File: src/rtl/charrua_ctrl.sv
// rtl/charrua_ctrl.sv - fetch/decode/execute sequencer driving an external combinational alu
module charrua_ctrl #(
  parameter int BITS   = 16,
  parameter int ADDR_W = 11
) (
  input  logic              clk,
  input  logic              rst,
  output logic [ADDR_W-1:0] mem_addr,
  output logic              mem_rd,
  output logic              mem_wr,
  output logic [BITS-1:0]   mem_wdata,
  input  logic [BITS-1:0]   mem_rdata,
  input  logic              mem_ack,
  output logic [4:0]        alu_opcode,
  output logic [BITS-1:0]   alu_a,
  output logic [BITS-1:0]   alu_acc,
  input  logic [BITS-1:0]   alu_result,
  output logic [ADDR_W-1:0] pc,
  output logic              halted
);

  localparam logic [2:0] S_FETCH   = 3'd0;
  localparam logic [2:0] S_DECODE  = 3'd1;
  localparam logic [2:0] S_OPERAND = 3'd2;
  localparam logic [2:0] S_EXEC    = 3'd3;
  localparam logic [2:0] S_WRITE   = 3'd4;
  localparam logic [2:0] S_HALT    = 3'd5;

  localparam logic [4:0] OP_STORE = 5'b00001;
  localparam logic [4:0] OP_JMP   = 5'b01000;
  localparam logic [4:0] OP_JZ    = 5'b01001;
  localparam logic [4:0] OP_JN    = 5'b01010;
  localparam logic [4:0] OP_NOT   = 5'b01111;
  localparam logic [4:0] OP_HALT  = 5'b11111;

  localparam logic [ADDR_W-1:0] PC_ONE = ADDR_W'(1);

  logic [2:0]        state_q, state_d;
  logic [ADDR_W-1:0] pc_q, pc_d;
  logic [BITS-1:0]   ir_q, ir_d;
  logic [BITS-1:0]   acc_q, acc_d;
  logic [BITS-1:0]   opnd_q, opnd_d;
  // live_q stays low for the first cycle after reset so an ack belonging to
  // a request dropped by reset can never complete the fresh fetch.
  logic              live_q, live_d;

  logic [4:0]        opcode;
  logic [ADDR_W-1:0] field_addr;
  logic [BITS-1:0]   field_zext;
  logic              req_rd, req_wr, acked;

  assign opcode     = ir_q[15:11];
  assign field_addr = ir_q[ADDR_W-1:0];
  assign field_zext = {{(BITS-11){1'b0}}, ir_q[10:0]};

  assign req_rd = live_q && ((state_q == S_FETCH) || (state_q == S_OPERAND));
  assign req_wr = live_q && (state_q == S_WRITE);
  assign acked  = mem_ack && (req_rd || req_wr);

  assign mem_rd     = req_rd;
  assign mem_wr     = req_wr;
  assign mem_addr   = (state_q == S_FETCH) ? pc_q : field_addr;
  assign mem_wdata  = acc_q;
  assign alu_opcode = (state_q == S_EXEC) ? opcode : 5'd0;
  assign alu_a      = opnd_q;
  assign alu_acc    = acc_q;
  assign pc         = pc_q;
  assign halted     = (state_q == S_HALT);

  // Next-state and datapath update for the instruction sequencer.
  always_comb begin
    state_d = state_q;
    pc_d    = pc_q;
    ir_d    = ir_q;
    acc_d   = acc_q;
    opnd_d  = opnd_q;
    live_d  = 1'b1;
    case (state_q)
      S_FETCH: begin
        if (acked) begin
          ir_d    = mem_rdata;
          pc_d    = pc_q + PC_ONE;
          state_d = S_DECODE;
        end
      end
      S_DECODE: begin
        state_d = S_FETCH;
        case (opcode)
          OP_STORE: state_d = S_WRITE;
          OP_JMP:   pc_d = field_addr;
          OP_JZ:    if (acc_q == '0) pc_d = field_addr;
          OP_JN:    if (acc_q[BITS-1]) pc_d = field_addr;
          OP_HALT:  state_d = S_HALT;
          OP_NOT:   state_d = S_EXEC;
          5'b00010, 5'b00100, 5'b00110,
          5'b10000, 5'b10010, 5'b10100: state_d = S_OPERAND;
          5'b00011, 5'b00101, 5'b00111, 5'b10001,
          5'b10011, 5'b10101, 5'b10110, 5'b10111: begin
            opnd_d  = field_zext;
            state_d = S_EXEC;
          end
          default: state_d = S_FETCH;
        endcase
      end
      S_OPERAND: begin
        if (acked) begin
          opnd_d  = mem_rdata;
          state_d = S_EXEC;
        end
      end
      S_EXEC: begin
        acc_d   = alu_result;
        state_d = S_FETCH;
      end
      S_WRITE: begin
        if (acked) state_d = S_FETCH;
      end
      S_HALT:  state_d = S_HALT;
      default: state_d = S_FETCH;
    endcase
  end

  // Architectural state registers with asynchronous reset.
  always_ff @(posedge clk or posedge rst) begin
    if (rst) begin
      state_q <= S_FETCH;
      pc_q    <= '0;
      ir_q    <= '0;
      acc_q   <= '0;
      opnd_q  <= '0;
      live_q  <= 1'b0;
    end else begin
      state_q <= state_d;
      pc_q    <= pc_d;
      ir_q    <= ir_d;
      acc_q   <= acc_d;
      opnd_q  <= opnd_d;
      live_q  <= live_d;
    end
  end

endmodule

File: config.mk
export PLATFORM = asap7
export DESIGN_NAME = charrua_ctrl
export DESIGN_NICKNAME = d
export VERILOG_FILES = /design/src/rtl/charrua_ctrl.sv
export SDC_FILE = /design/constraint.sdc
export NUM_CORES = 1
export LEC_CHECK = 0
export BUFFER_PORTS_ARGS = -buffer_cell BUFx2_ASAP7_75t_R
export CAP_MARGIN = 20
export CORE_UTILIZATION = 55
export CORNER = TC
export CTS_BUF_LIST = BUFx4_ASAP7_75t_R BUFx8_ASAP7_75t_R
export CTS_CLUSTER_SIZE = 20
export DETAILED_ROUTE_END_ITERATION = 16
export MAX_ROUTING_LAYER = M5
export PLACE_DENSITY_LB_ADDON = 0.08
export REMOVE_ABC_BUFFERS = 1
export SYNTH_ARGS = -nofsm -noshare
export SYNTH_HDL_FRONTEND = slang
export SYNTH_SLANG_ARGS = --single-unit
File: constraint.sdc
# times in ps, capacitances in fF
create_clock -name clk -period 520 [get_ports clk]
set_input_delay 26 -clock clk [delete_from_list [all_inputs] [get_ports clk]]
set_output_delay 26 -clock clk [all_outputs]
set_load 5 [all_outputs]
==> results.ini, run 1 <==
[cts]
numCtsBuffers = 9
postCtsHoldBufs = 32
cts.clk_slew.worst_paths_ps = 21
clk_path_buf_depth = 2
htreeDepth = 3
clock_latency_ps = 62
cts_tree = built
clock_sinks = 63
cts_resized = 0
post-cts-setup-buffers = 0
cts_root_buf = BUFx4

[placed_design]
dpl_cell_area_um2 = 63.4
dp_hpwl_um = 830
finalWeightedCongestion = 0.594
port_buffers = 112

[detailed_routing]
avgRoutedWirePerCell_um = 1.75
drc = 0
drt_wl_total_um = 1170
ant_nets = 0
viasPerCell = 6.36
first_pass_iters = 4
drt_iter0_markers = 124
vias = 4259

[cells_and_area]
design_area_um2 = 68.4
layout-drive-gt1-share = 0.440
nFillCells = 550
num_antenna_cells = 0
area_delta_synth_final_pct = 26.4
nets = 629

[timing]
finalSetupViolations = 0
grt_setup_unrepaired = false
finalCritPeriodShare = 0.767
relSlewSlack = 0.360
worstMarginPinSlew_ps = 205
whs_ps = 3.02
timing_hold_violations_final = 0
final.min_clock_period_ps = 399
finClkSkew_ps = 4.14
max_freq_mhz = 2510
finalMaxSlewViolations = 0
fin_tns_setup_ps = 0

[worst_setup_path]
worst_ep_arrival_time_ps = 443
slowest_stage = OR3x1
worstPathMaxFanout = 25
start_kind = flop
cp_common_cell = OR3x1
path_class = flop to flop
crit_path_max_incr_delay_ps = 105
crit_family = simple AND/OR/NAND/NOR gates
path_cells = NAND3x1, BUFx3, OR3x1, OR2x4, OR3x1, AO32x1
cp-end-kind = flop
cp_num_buf_inv = 1
worstPathRequired_ps = 564

[die]
placementRows = 36
dieArea_um2 = 142
ios = 113
initial_core_util = 0.563
core_um2 = 96.1
die_h_um = 11.9
die_w_um = 11.9

[worst_hold_path]
hold_class = primary input to flop

[power]
pwr_density_cell_mw_per_mm2 = 16100
p_leak_nw = 47.5
peakVddDrop_uv = 4910

[logic_synthesis]
synth_ff_type = DFFASRHQNx1
synth.area.top_cells = DFFASRHQNx1, OA21x2, NAND2x1, INVx1, OR3x1
ys_seq_area_frac = 0.442
yosysUniqueCellTypes = 36
syn_area_per_cell_um2 = 0.134
ys_warn_count = 1
synth_top_area_share = 0.442
synthesis.area_um2 = 54.1
synthCells = 402
ys_ff_latch = 63
async_flop_share = 1.00
ys_top_cells_by_count = DFFASRHQNx1, INVx1, OA21x2
yosysTopAreaCell = DFFASRHQNx1

[grt]
grt_max_degree = 64
grt_pass1_vias = 3997
overflow = 0
grt_first_pass_wirelength_um = 1850
grt_usage = 0.135

[status]
status = finished clean

[flow_run]
cap_violations = 0

==> cell usage in the layout (no fill, tap or decap), types with 3 or more instances in the layout <==
cell	n
AND2x2	4
AO32x1	11
BUFx8	3
AND4x1	3
INVx1	62
OA21x2	60
OAI21x1	18
DFFASRHQNx1	63
AO21x1	7
NAND2x1	48
NOR2x1	10
TIEHIx1	64
BUFx3	5
BUFx4	9
OR3x1	30
BUFx2	157
AND3x1	3
OR4x1	4
AOI22x1	3
AO32x2	5
INVx2	3
==> worst reg2reg max path, stage by stage (launching register included) <==
cell	delay, ps
DFFASRHQNx1	94
NAND3x1	35
BUFx3	37
OR3x1	105
OR2x4	68
OR3x1	18
AO32x1	24
==> flip-flops by register name (all words and copies together), names as in the netlist <==
name	cells
alu_a	16
alu_acc	16
ir_q	16
live_q	1
pc	11
state_q	3
==> power breakdown <==
group,internal [mW],switching [mW]
clock,0.0522,0.0508
sequential,0.248,0.0818
combinational,0.275,0.392
==> path summary, 6_finish.rpt <==
| check | startpoint | end | slack (ps) | cells past startpoint |
|---|---|---|---|---|
| setup / recovery | state_q[2] | pc[5] | 121 | 6 |
| hold / removal | alu_result[2] | alu_acc[2] | 3 | 3 |
| setup reg to reg | state_q[2] | pc[5] | 121 | 6 |
| hold reg to reg | alu_a[1] | alu_a[1] | 56 | 1 |
| max in group asynchronous | rst | ir_q[8] | 460 | 3 |
| min in group asynchronous | rst | alu_acc[1] | 19 | 3 |
==> layer usage <==
metal / wire [µm] / share of wire / global-route usage
M2: 410 / 0.35 / 0.223
M3: 566 / 0.48 / 0.200
M4: 132 / 0.11 / 0.0402
M5: 63 / 0.054 / 0.0458
M6: 0 / 0 / -
M7: 0 / 0 / -
==> through the flow <==
step	std cells	power [mW]	util	worst slack, ps
2_1_floorplan	421	0.832	-	43.7
3_3_place_gp	610	0.989	0.660	130
3_5_place_dp	610	0.996	0.660	125
4_1_cts	657	1.10	0.702	124
5_1_grt	670	1.14	0.712	110
6_report	670	1.10	0.712	121
==> layout make-up <==
class                      instances  area, µm²  share of cell area
clock inverter                     3      0.204             0.00299
inverter                          64       2.83              0.0414
tie                               64       2.80              0.0410
clock buffer                      12       1.44              0.0211
timing repair buffer             162       11.9               0.174
multi-input combinational        230       23.2               0.340
tap                               72       2.10              0.0307
sequential                        63       23.9               0.349
==> cell families after synthesis <==
kind of cell,share of synthesized area
other,0.000809
buffers and inverters,0.128
DFF,0.442
AOI/OAI and AO/OA,0.226
and+or+nand+nor,0.203
Power figures use the tool's default switching activity.
==> inputs of run 2 (changes only) <==
--- a/config.mk
+++ b/config.mk
@@ -7,7 +7,7 @@
 export LEC_CHECK = 0
 export BUFFER_PORTS_ARGS = -buffer_cell BUFx2_ASAP7_75t_R
 export CAP_MARGIN = 20
-export CORE_UTILIZATION = 55
+export CORE_UTILIZATION = 50
 export CORNER = TC
 export CTS_BUF_LIST = BUFx4_ASAP7_75t_R BUFx8_ASAP7_75t_R
 export CTS_CLUSTER_SIZE = 20
==> constraint.sdc (replaced) <==
# times in ps, capacitances in fF
create_clock -name clk -period 338 [get_ports clk]
set_input_delay 16.9 -clock clk [delete_from_list [all_inputs] [get_ports clk]]
set_output_delay 16.9 -clock clk [all_outputs]
set_load 5 [all_outputs]
==> run 2 against run 1 <==
Clock skew is 0.14 ps higher. Clock-buffer cell count up 1. Sequential power is 46% higher. Largest cell class unchanged.
==> results.ini, run 2 (synthesis gave the netlist of run 1 again) <==
[grt]
grt_max_degree = 33  ; was 64
grt_first_pass_wirelength_um = 1950  ; was 1850 µm
grt_usage = 0.130  ; was 0.135
grt_pass1_vias = 4289  ; was 3997
overflow = 0  ; unchanged

[cells_and_area]
seqCellArea_um2 = 23.9  ; unchanged
design_area_um2 = 71.8  ; was 68.4 µm²
nets = 668  ; was 629
nFillCells = 606  ; was 550
layout_commonest_cell = BUFx2  ; unchanged
fin_util = 0.675  ; was 0.712
multi_input_area_um2 = 23.2  ; about the same
layout_common_cells = BUFx2, TIEHIx1, DFFASRHQNx1  ; unchanged
num_antenna_cells = 0  ; unchanged
instances_no_fill = 714  ; was 670
layout-drive-gt1-share = 0.476  ; was 0.440
area_delta_synth_final_pct = 32.8  ; was 26.4%

[worst_setup_path]
worstPathRequired_ps = 321  ; was 564 ps
path_cells = BUFx3, INVx2, OR3x2, BUFx6f, NOR2x1, BUFx2  ; was NAND3x1, BUFx3, OR3x1, OR2x4, OR3x1, AO32x1
reg2reg_depth = 6  ; unchanged
crit_path_max_incr_delay_ps = 65  ; was 105 ps
worst_ep_arrival_time_ps = 313  ; was 443 ps
worstPathMaxFanout = 21  ; was 25
slowest_stage = DFFASRHQNx1  ; was OR3x1
path_class = flop to primary output  ; was flop to flop
cp-end-kind = primary output  ; was flop
start_kind = flop  ; unchanged

[timing]
finClkSkew_ps = 4.28  ; was 4.14 ps
relSlewSlack = 0.525  ; was 0.360
max_freq_mhz = 3030
finalSetupViolations = 0  ; unchanged
final.min_clock_period_ps = 330
worstMarginPinSlew_ps = 152  ; was 205 ps
finalMaxSlewViolations = 0  ; unchanged
whs_ps = 6.02  ; was 3.02 ps
timing_hold_violations_final = 0  ; unchanged
finalCritPeriodShare = 0.976

[die]
core_um2 = 106  ; was 96.1 µm²
die_h_um = 12.4  ; was 11.9 µm
die_w_um = 12.4  ; was 11.9 µm
placementRows = 38  ; was 36
dieArea_um2 = 154  ; was 142 µm²
initial_core_util = 0.508  ; was 0.563
ios = 113  ; unchanged

[power]
peakVddDrop_uv = 8900  ; was 4910 µV
pwr_density_cell_mw_per_mm2 = 24200  ; was 16100 mW/mm²
p_leak_nw = 51.7  ; was 47.5 nW
finalPower_mw = 1.74  ; was 1.10 mW

[detailed_routing]
drc = 0  ; unchanged
first_pass_iters = 4  ; unchanged
avgRoutedWirePerCell_um = 1.70  ; was 1.75 µm
drt_iter0_markers = 60  ; was 124
vias = 4440  ; was 4259
ant_nets = 0  ; unchanged
viasPerCell = 6.22  ; was 6.36
drt_wl_total_um = 1220  ; was 1170 µm

[placed_design]
dp_cells = 630  ; was 610
dpl_cell_area_um2 = 65.1  ; was 63.4 µm²
finalWeightedCongestion = 0.577  ; was 0.594
port_buffers = 112  ; unchanged
dp_hpwl_um = 883  ; was 830 µm

[cts]
numCtsBuffers = 9  ; unchanged
cts_tree = built  ; unchanged
clock_latency_ps = 63  ; was 62 ps
clock_sinks = 63  ; unchanged
cts.clk_slew.worst_paths_ps = 21  ; about the same
clk_path_buf_depth = 2  ; unchanged
htreeDepth = 3  ; unchanged
cts_root_buf = BUFx4  ; unchanged

[flow_run]
cap_violations = 0  ; unchanged

[status]
status = finished clean  ; unchanged

[worst_hold_path]
whs_path_depth = 3  ; unchanged
hold_class = primary input to flop  ; unchanged

==> run 2: changes by cell type in the layout (fill, tap and decap cells not counted), sizes merged <==
cell / before / now
BUF: 174 / 214
==> run 2: per-layer routing <==
metal	vias up	routed length [µm]	track usage
M1	1718	-	-
M2	2377	428	0.215
M3	279	592	0.195
M4	66	124	0.0345
M5	0	69	0.0482
M6	0	0	-
M7	-	0	-
==> run 2: timing repair <==
| item | CTS | global route |
|---|---|---|
| resized for setup | 1 | 0 |
| hold buffers | 65 | 1 |
| setup buffers | 0 | 2 |
| endpoints found under the setup margin | 1 | 1 |
| endpoints found under the hold margin | 68 | 1 |
==> run 2: area by class of cell <==
class	instances	area share
flip-flops and latches	63	0.333
inverters	64	0.0394
repair buffers	201	0.211
well taps	76	0.0309
multi-input cells	230	0.324
clock buffers	13	0.0205
clock inverters	3	0.00284
tie cells	64	0.0390
==> run 2: metrics by stage <==
step | TNS [ps] | setup slack, ps
finish | 0 | 8.11
global route | -1.90 | -1.90
CTS | 0 | 8.42
detailed placement | 0 | 38.9
global placement | 0 | 43.6
floorplan | -2601 | -138
==> run 2: power by group <==
| part | leakage [nW] | internal (mW) | switching (mW) |
|---|---|---|---|
| logic | 38.3 | 0.462 | 0.636 |
| registers | 11.4 | 0.382 | 0.0991 |
| clock network | 2.00 | 0.0805 | 0.0797 |
| total | 51.7 | 0.924 | 0.815 |
==> run 2: final timing paths <==
path	from	slack [ps]	end
setup / recovery	state_q[2]	8	alu_opcode[0]
hold / removal	mem_ack	6	state_q[0]
setup reg to reg	state_q[0]	19	alu_a[0]
hold reg to reg	alu_a[8]	56	alu_a[8]
max in group asynchronous	rst	227	ir_q[14]
min in group asynchronous	rst	17	pc[4]
==> run 2: worst max-delay path, delay by kind of cell, from the launching register on <==
kind | cells | cell delay, ps
buffers and inverters | 4 | 111
flip-flops | 1 | 65
AND/OR/NAND/NOR | 2 | 68
==> inputs of run 3 (changes only) <==
--- a/config.mk
+++ b/config.mk
@@ -7,7 +7,7 @@
 export LEC_CHECK = 0
 export BUFFER_PORTS_ARGS = -buffer_cell BUFx2_ASAP7_75t_R
 export CAP_MARGIN = 20
-export CORE_UTILIZATION = 50
+export CORE_UTILIZATION = 55
 export CORNER = TC
 export CTS_BUF_LIST = BUFx4_ASAP7_75t_R BUFx8_ASAP7_75t_R
 export CTS_CLUSTER_SIZE = 20
==> constraint.sdc (replaced) <==
# times in ps, capacitances in fF
create_clock -name clk -period 428 [get_ports clk]
set_input_delay 21.4 -clock clk [delete_from_list [all_inputs] [get_ports clk]]
set_output_delay 21.4 -clock clk [all_outputs]
set_load 5 [all_outputs]
==> run 3 against run 2 <==
Critical path depth shrank 1. First-iteration DRC count is 110% higher. Final area fell by 2.4%. Final cell count down 2.9%. Clock-buffer cell count down 1. Clock skew down 0.18 ps. Clock power fell by 22%. Via count decreased by 1.3%. Utilization increased by 5.4 points. Register-to-register slack gained 58 ps. Hold slack worse by 3.3 ps. Worst setup slack gained 69 ps. Largest power group unchanged. Highest routed layer unchanged.
==> results.ini, run 3 (synthesis gave the netlist of run 1 again) <==
[die]
ios = 113  ; unchanged
initial_core_util = 0.563  ; was 0.508
dieArea_um2 = 142  ; was 154 µm²
die_h_um = 11.9  ; was 12.4 µm
core_um2 = 96.1  ; was 106 µm²
die_w_um = 11.9  ; was 12.4 µm
placementRows = 36  ; was 38

[grt]
grt_max_degree = 44  ; was 33
overflow = 0  ; unchanged
grt_first_pass_wirelength_um = 1870  ; was 1950 µm
grt_usage = 0.135  ; was 0.130
grt_pass1_vias = 4051  ; was 4289

[timing]
finalSetupViolations = 0  ; unchanged
relSlewSlack = 0.389  ; was 0.525
max_freq_mhz = 2850
timing_hold_violations_final = 0  ; unchanged
fin_tns_setup_ps = 0  ; unchanged
finalMaxSlewViolations = 0  ; unchanged
finalCritPeriodShare = 0.819
final.min_clock_period_ps = 351
worstMarginPinSlew_ps = 196  ; was 152 ps
finClkSkew_ps = 4.10  ; was 4.28 ps
grt_setup_unrepaired = false

[worst_setup_path]
start_kind = flop  ; unchanged
cp-end-kind = flop  ; was primary output
crit_path_max_incr_delay_ps = 106  ; was 65 ps
worstPathMaxFanout = 14  ; was 21
path_class = flop to flop  ; was flop to primary output
path_cells = INVx1, OR3x1, AND2x2, NOR2x1, OA21x2  ; was BUFx3, INVx2, OR3x2, BUFx6f, NOR2x1, BUFx2
worst_ep_arrival_time_ps = 395  ; was 313 ps
slowest_stage = DFFASRHQNx1  ; unchanged
cp_num_buf_inv = 1  ; was 4
worstPathRequired_ps = 472  ; was 321 ps
crit_family = simple AND/OR/NAND/NOR gates  ; was buffers and inverters

[cts]
clock_latency_ps = 62  ; was 63 ps
numCtsBuffers = 9  ; unchanged
clk_path_buf_depth = 2  ; unchanged
cts_tree = built  ; unchanged
cts.clk_slew.worst_paths_ps = 22  ; was 21 ps
clock_sinks = 63  ; unchanged
cts_root_buf = BUFx4  ; unchanged
post-cts-setup-buffers = 0  ; unchanged
htreeDepth = 3  ; unchanged

[placed_design]
dpl_cell_area_um2 = 63.6  ; was 65.1 µm²
port_buffers = 112  ; unchanged
dp_cells = 612  ; was 630
dp_hpwl_um = 856  ; was 883 µm
finalWeightedCongestion = 0.600  ; was 0.577

[power]
power.share.clock = 0.093  ; was 0.092
finalPower_mw = 1.34  ; was 1.74 mW
p_leak_nw = 49.2  ; was 51.7 nW
combPwrFrac = 0.604  ; was 0.631
switching_share = 0.475  ; was 0.469
internal-power_mw = 0.704  ; was 0.924 mW
pwr_density_cell_mw_per_mm2 = 19200  ; was 24200 mW/mm²
share_seq_of_total_power = 0.303  ; was 0.276
peakVddDrop_uv = 5880  ; was 8900 µV
p_switching_mw = 0.638  ; was 0.815 mW

[cells_and_area]
design_area_um2 = 70.1  ; was 71.8 µm²
num_antenna_cells = 0  ; unchanged
layout_commonest_cell = BUFx2  ; unchanged
fin_util = 0.729  ; was 0.675
nets = 652  ; was 668
instances_no_fill = 693  ; was 714
layout_common_cells = BUFx2, TIEHIx1, DFFASRHQNx1  ; unchanged
area_delta_synth_final_pct = 29.6  ; was 32.8%
layout-drive-gt1-share = 0.461  ; was 0.476

[detailed_routing]
drt_iter0_markers = 126  ; was 60
viasPerCell = 6.32  ; was 6.22
drt_wl_total_um = 1190  ; was 1220 µm
drc = 0  ; unchanged
first_pass_iters = 3  ; was 4
ant_nets = 0  ; unchanged
avgRoutedWirePerCell_um = 1.72  ; was 1.70 µm
vias = 4381  ; was 4440

[worst_hold_path]
hold_class = primary input to flop  ; unchanged

[flow_run]
cap_violations = 0  ; unchanged

[status]
status = finished clean  ; unchanged

## run 3: cell types whose count changed in the layout (fill, tap and decap cells not counted), sizes merged
cell | before | now
BUF | 214 | 197
## run 3: what timing repair did
| action | CTS | global route |
|---|---|---|
| hold buffers | 56 | 10 |
| setup endpoints to repair | 0 | 0 |
| hold endpoints to repair | 37 | 11 |
| resized for setup | 0 | 0 |
## run 3: worst paths after layout
path                              start          to  slack (ps)  cells after the start
max                          state_q[1]    alu_a[2]          77                      5
max in group asynchronous           rst     ir_q[7]         299                      4
min                        mem_rdata[0]     ir_q[0]           3                      3
min in group asynchronous           rst  alu_acc[3]          15                      3
max reg2reg                  state_q[1]    alu_a[2]          77                      5
min reg2reg                    alu_a[7]    alu_a[7]          56                      1
## run 3: tightest hold or removal path: stages
cell	delay [ps]
BUFx2	15
BUFx2	19
OA21x2	23
## run 3: power by group through the flow
stage	registers, mW	clock network, mW	logic, mW
3_5_place_dp	0.411	0	0.801
5_1_grt	0.413	0.130	0.844
4_1_cts	0.406	0.125	0.811
6_report	0.406	0.125	0.811
2_1_floorplan	0.396	0	0.615
3_3_place_gp	0.409	0	0.796
## run 3: cell type report
class / instances / area (µm²)
sequential: 63 / 23.9
tie: 64 / 2.80
inverter: 64 / 2.83
clock buffer: 12 / 1.44
fill: 525 / 26.0
multi-input combinational: 230 / 23.2
tap: 72 / 2.10
timing repair buffer: 185 / 13.6
clock inverter: 3 / 0.204
## run 3: routing by layer
layer / GRT usage / part of all wire / routed length, µm
M6: - / 0 / 0
M5: 0.0407 / 0.049 / 58
M2: 0.230 / 0.36 / 434
M4: 0.0344 / 0.089 / 106
M7: - / 0 / 0
M3: 0.205 / 0.50 / 593
## run 3: per-stage QoR
step | hold slack [ps] | worst slack [ps]
CTS | 0.447 | 78.3
finish | 2.76 | 77.3
global placement | 48.6 | 86.9
global route | 0.256 | 63.7
detailed placement | 48.7 | 82.2
floorplan | 31.5 | -48.3
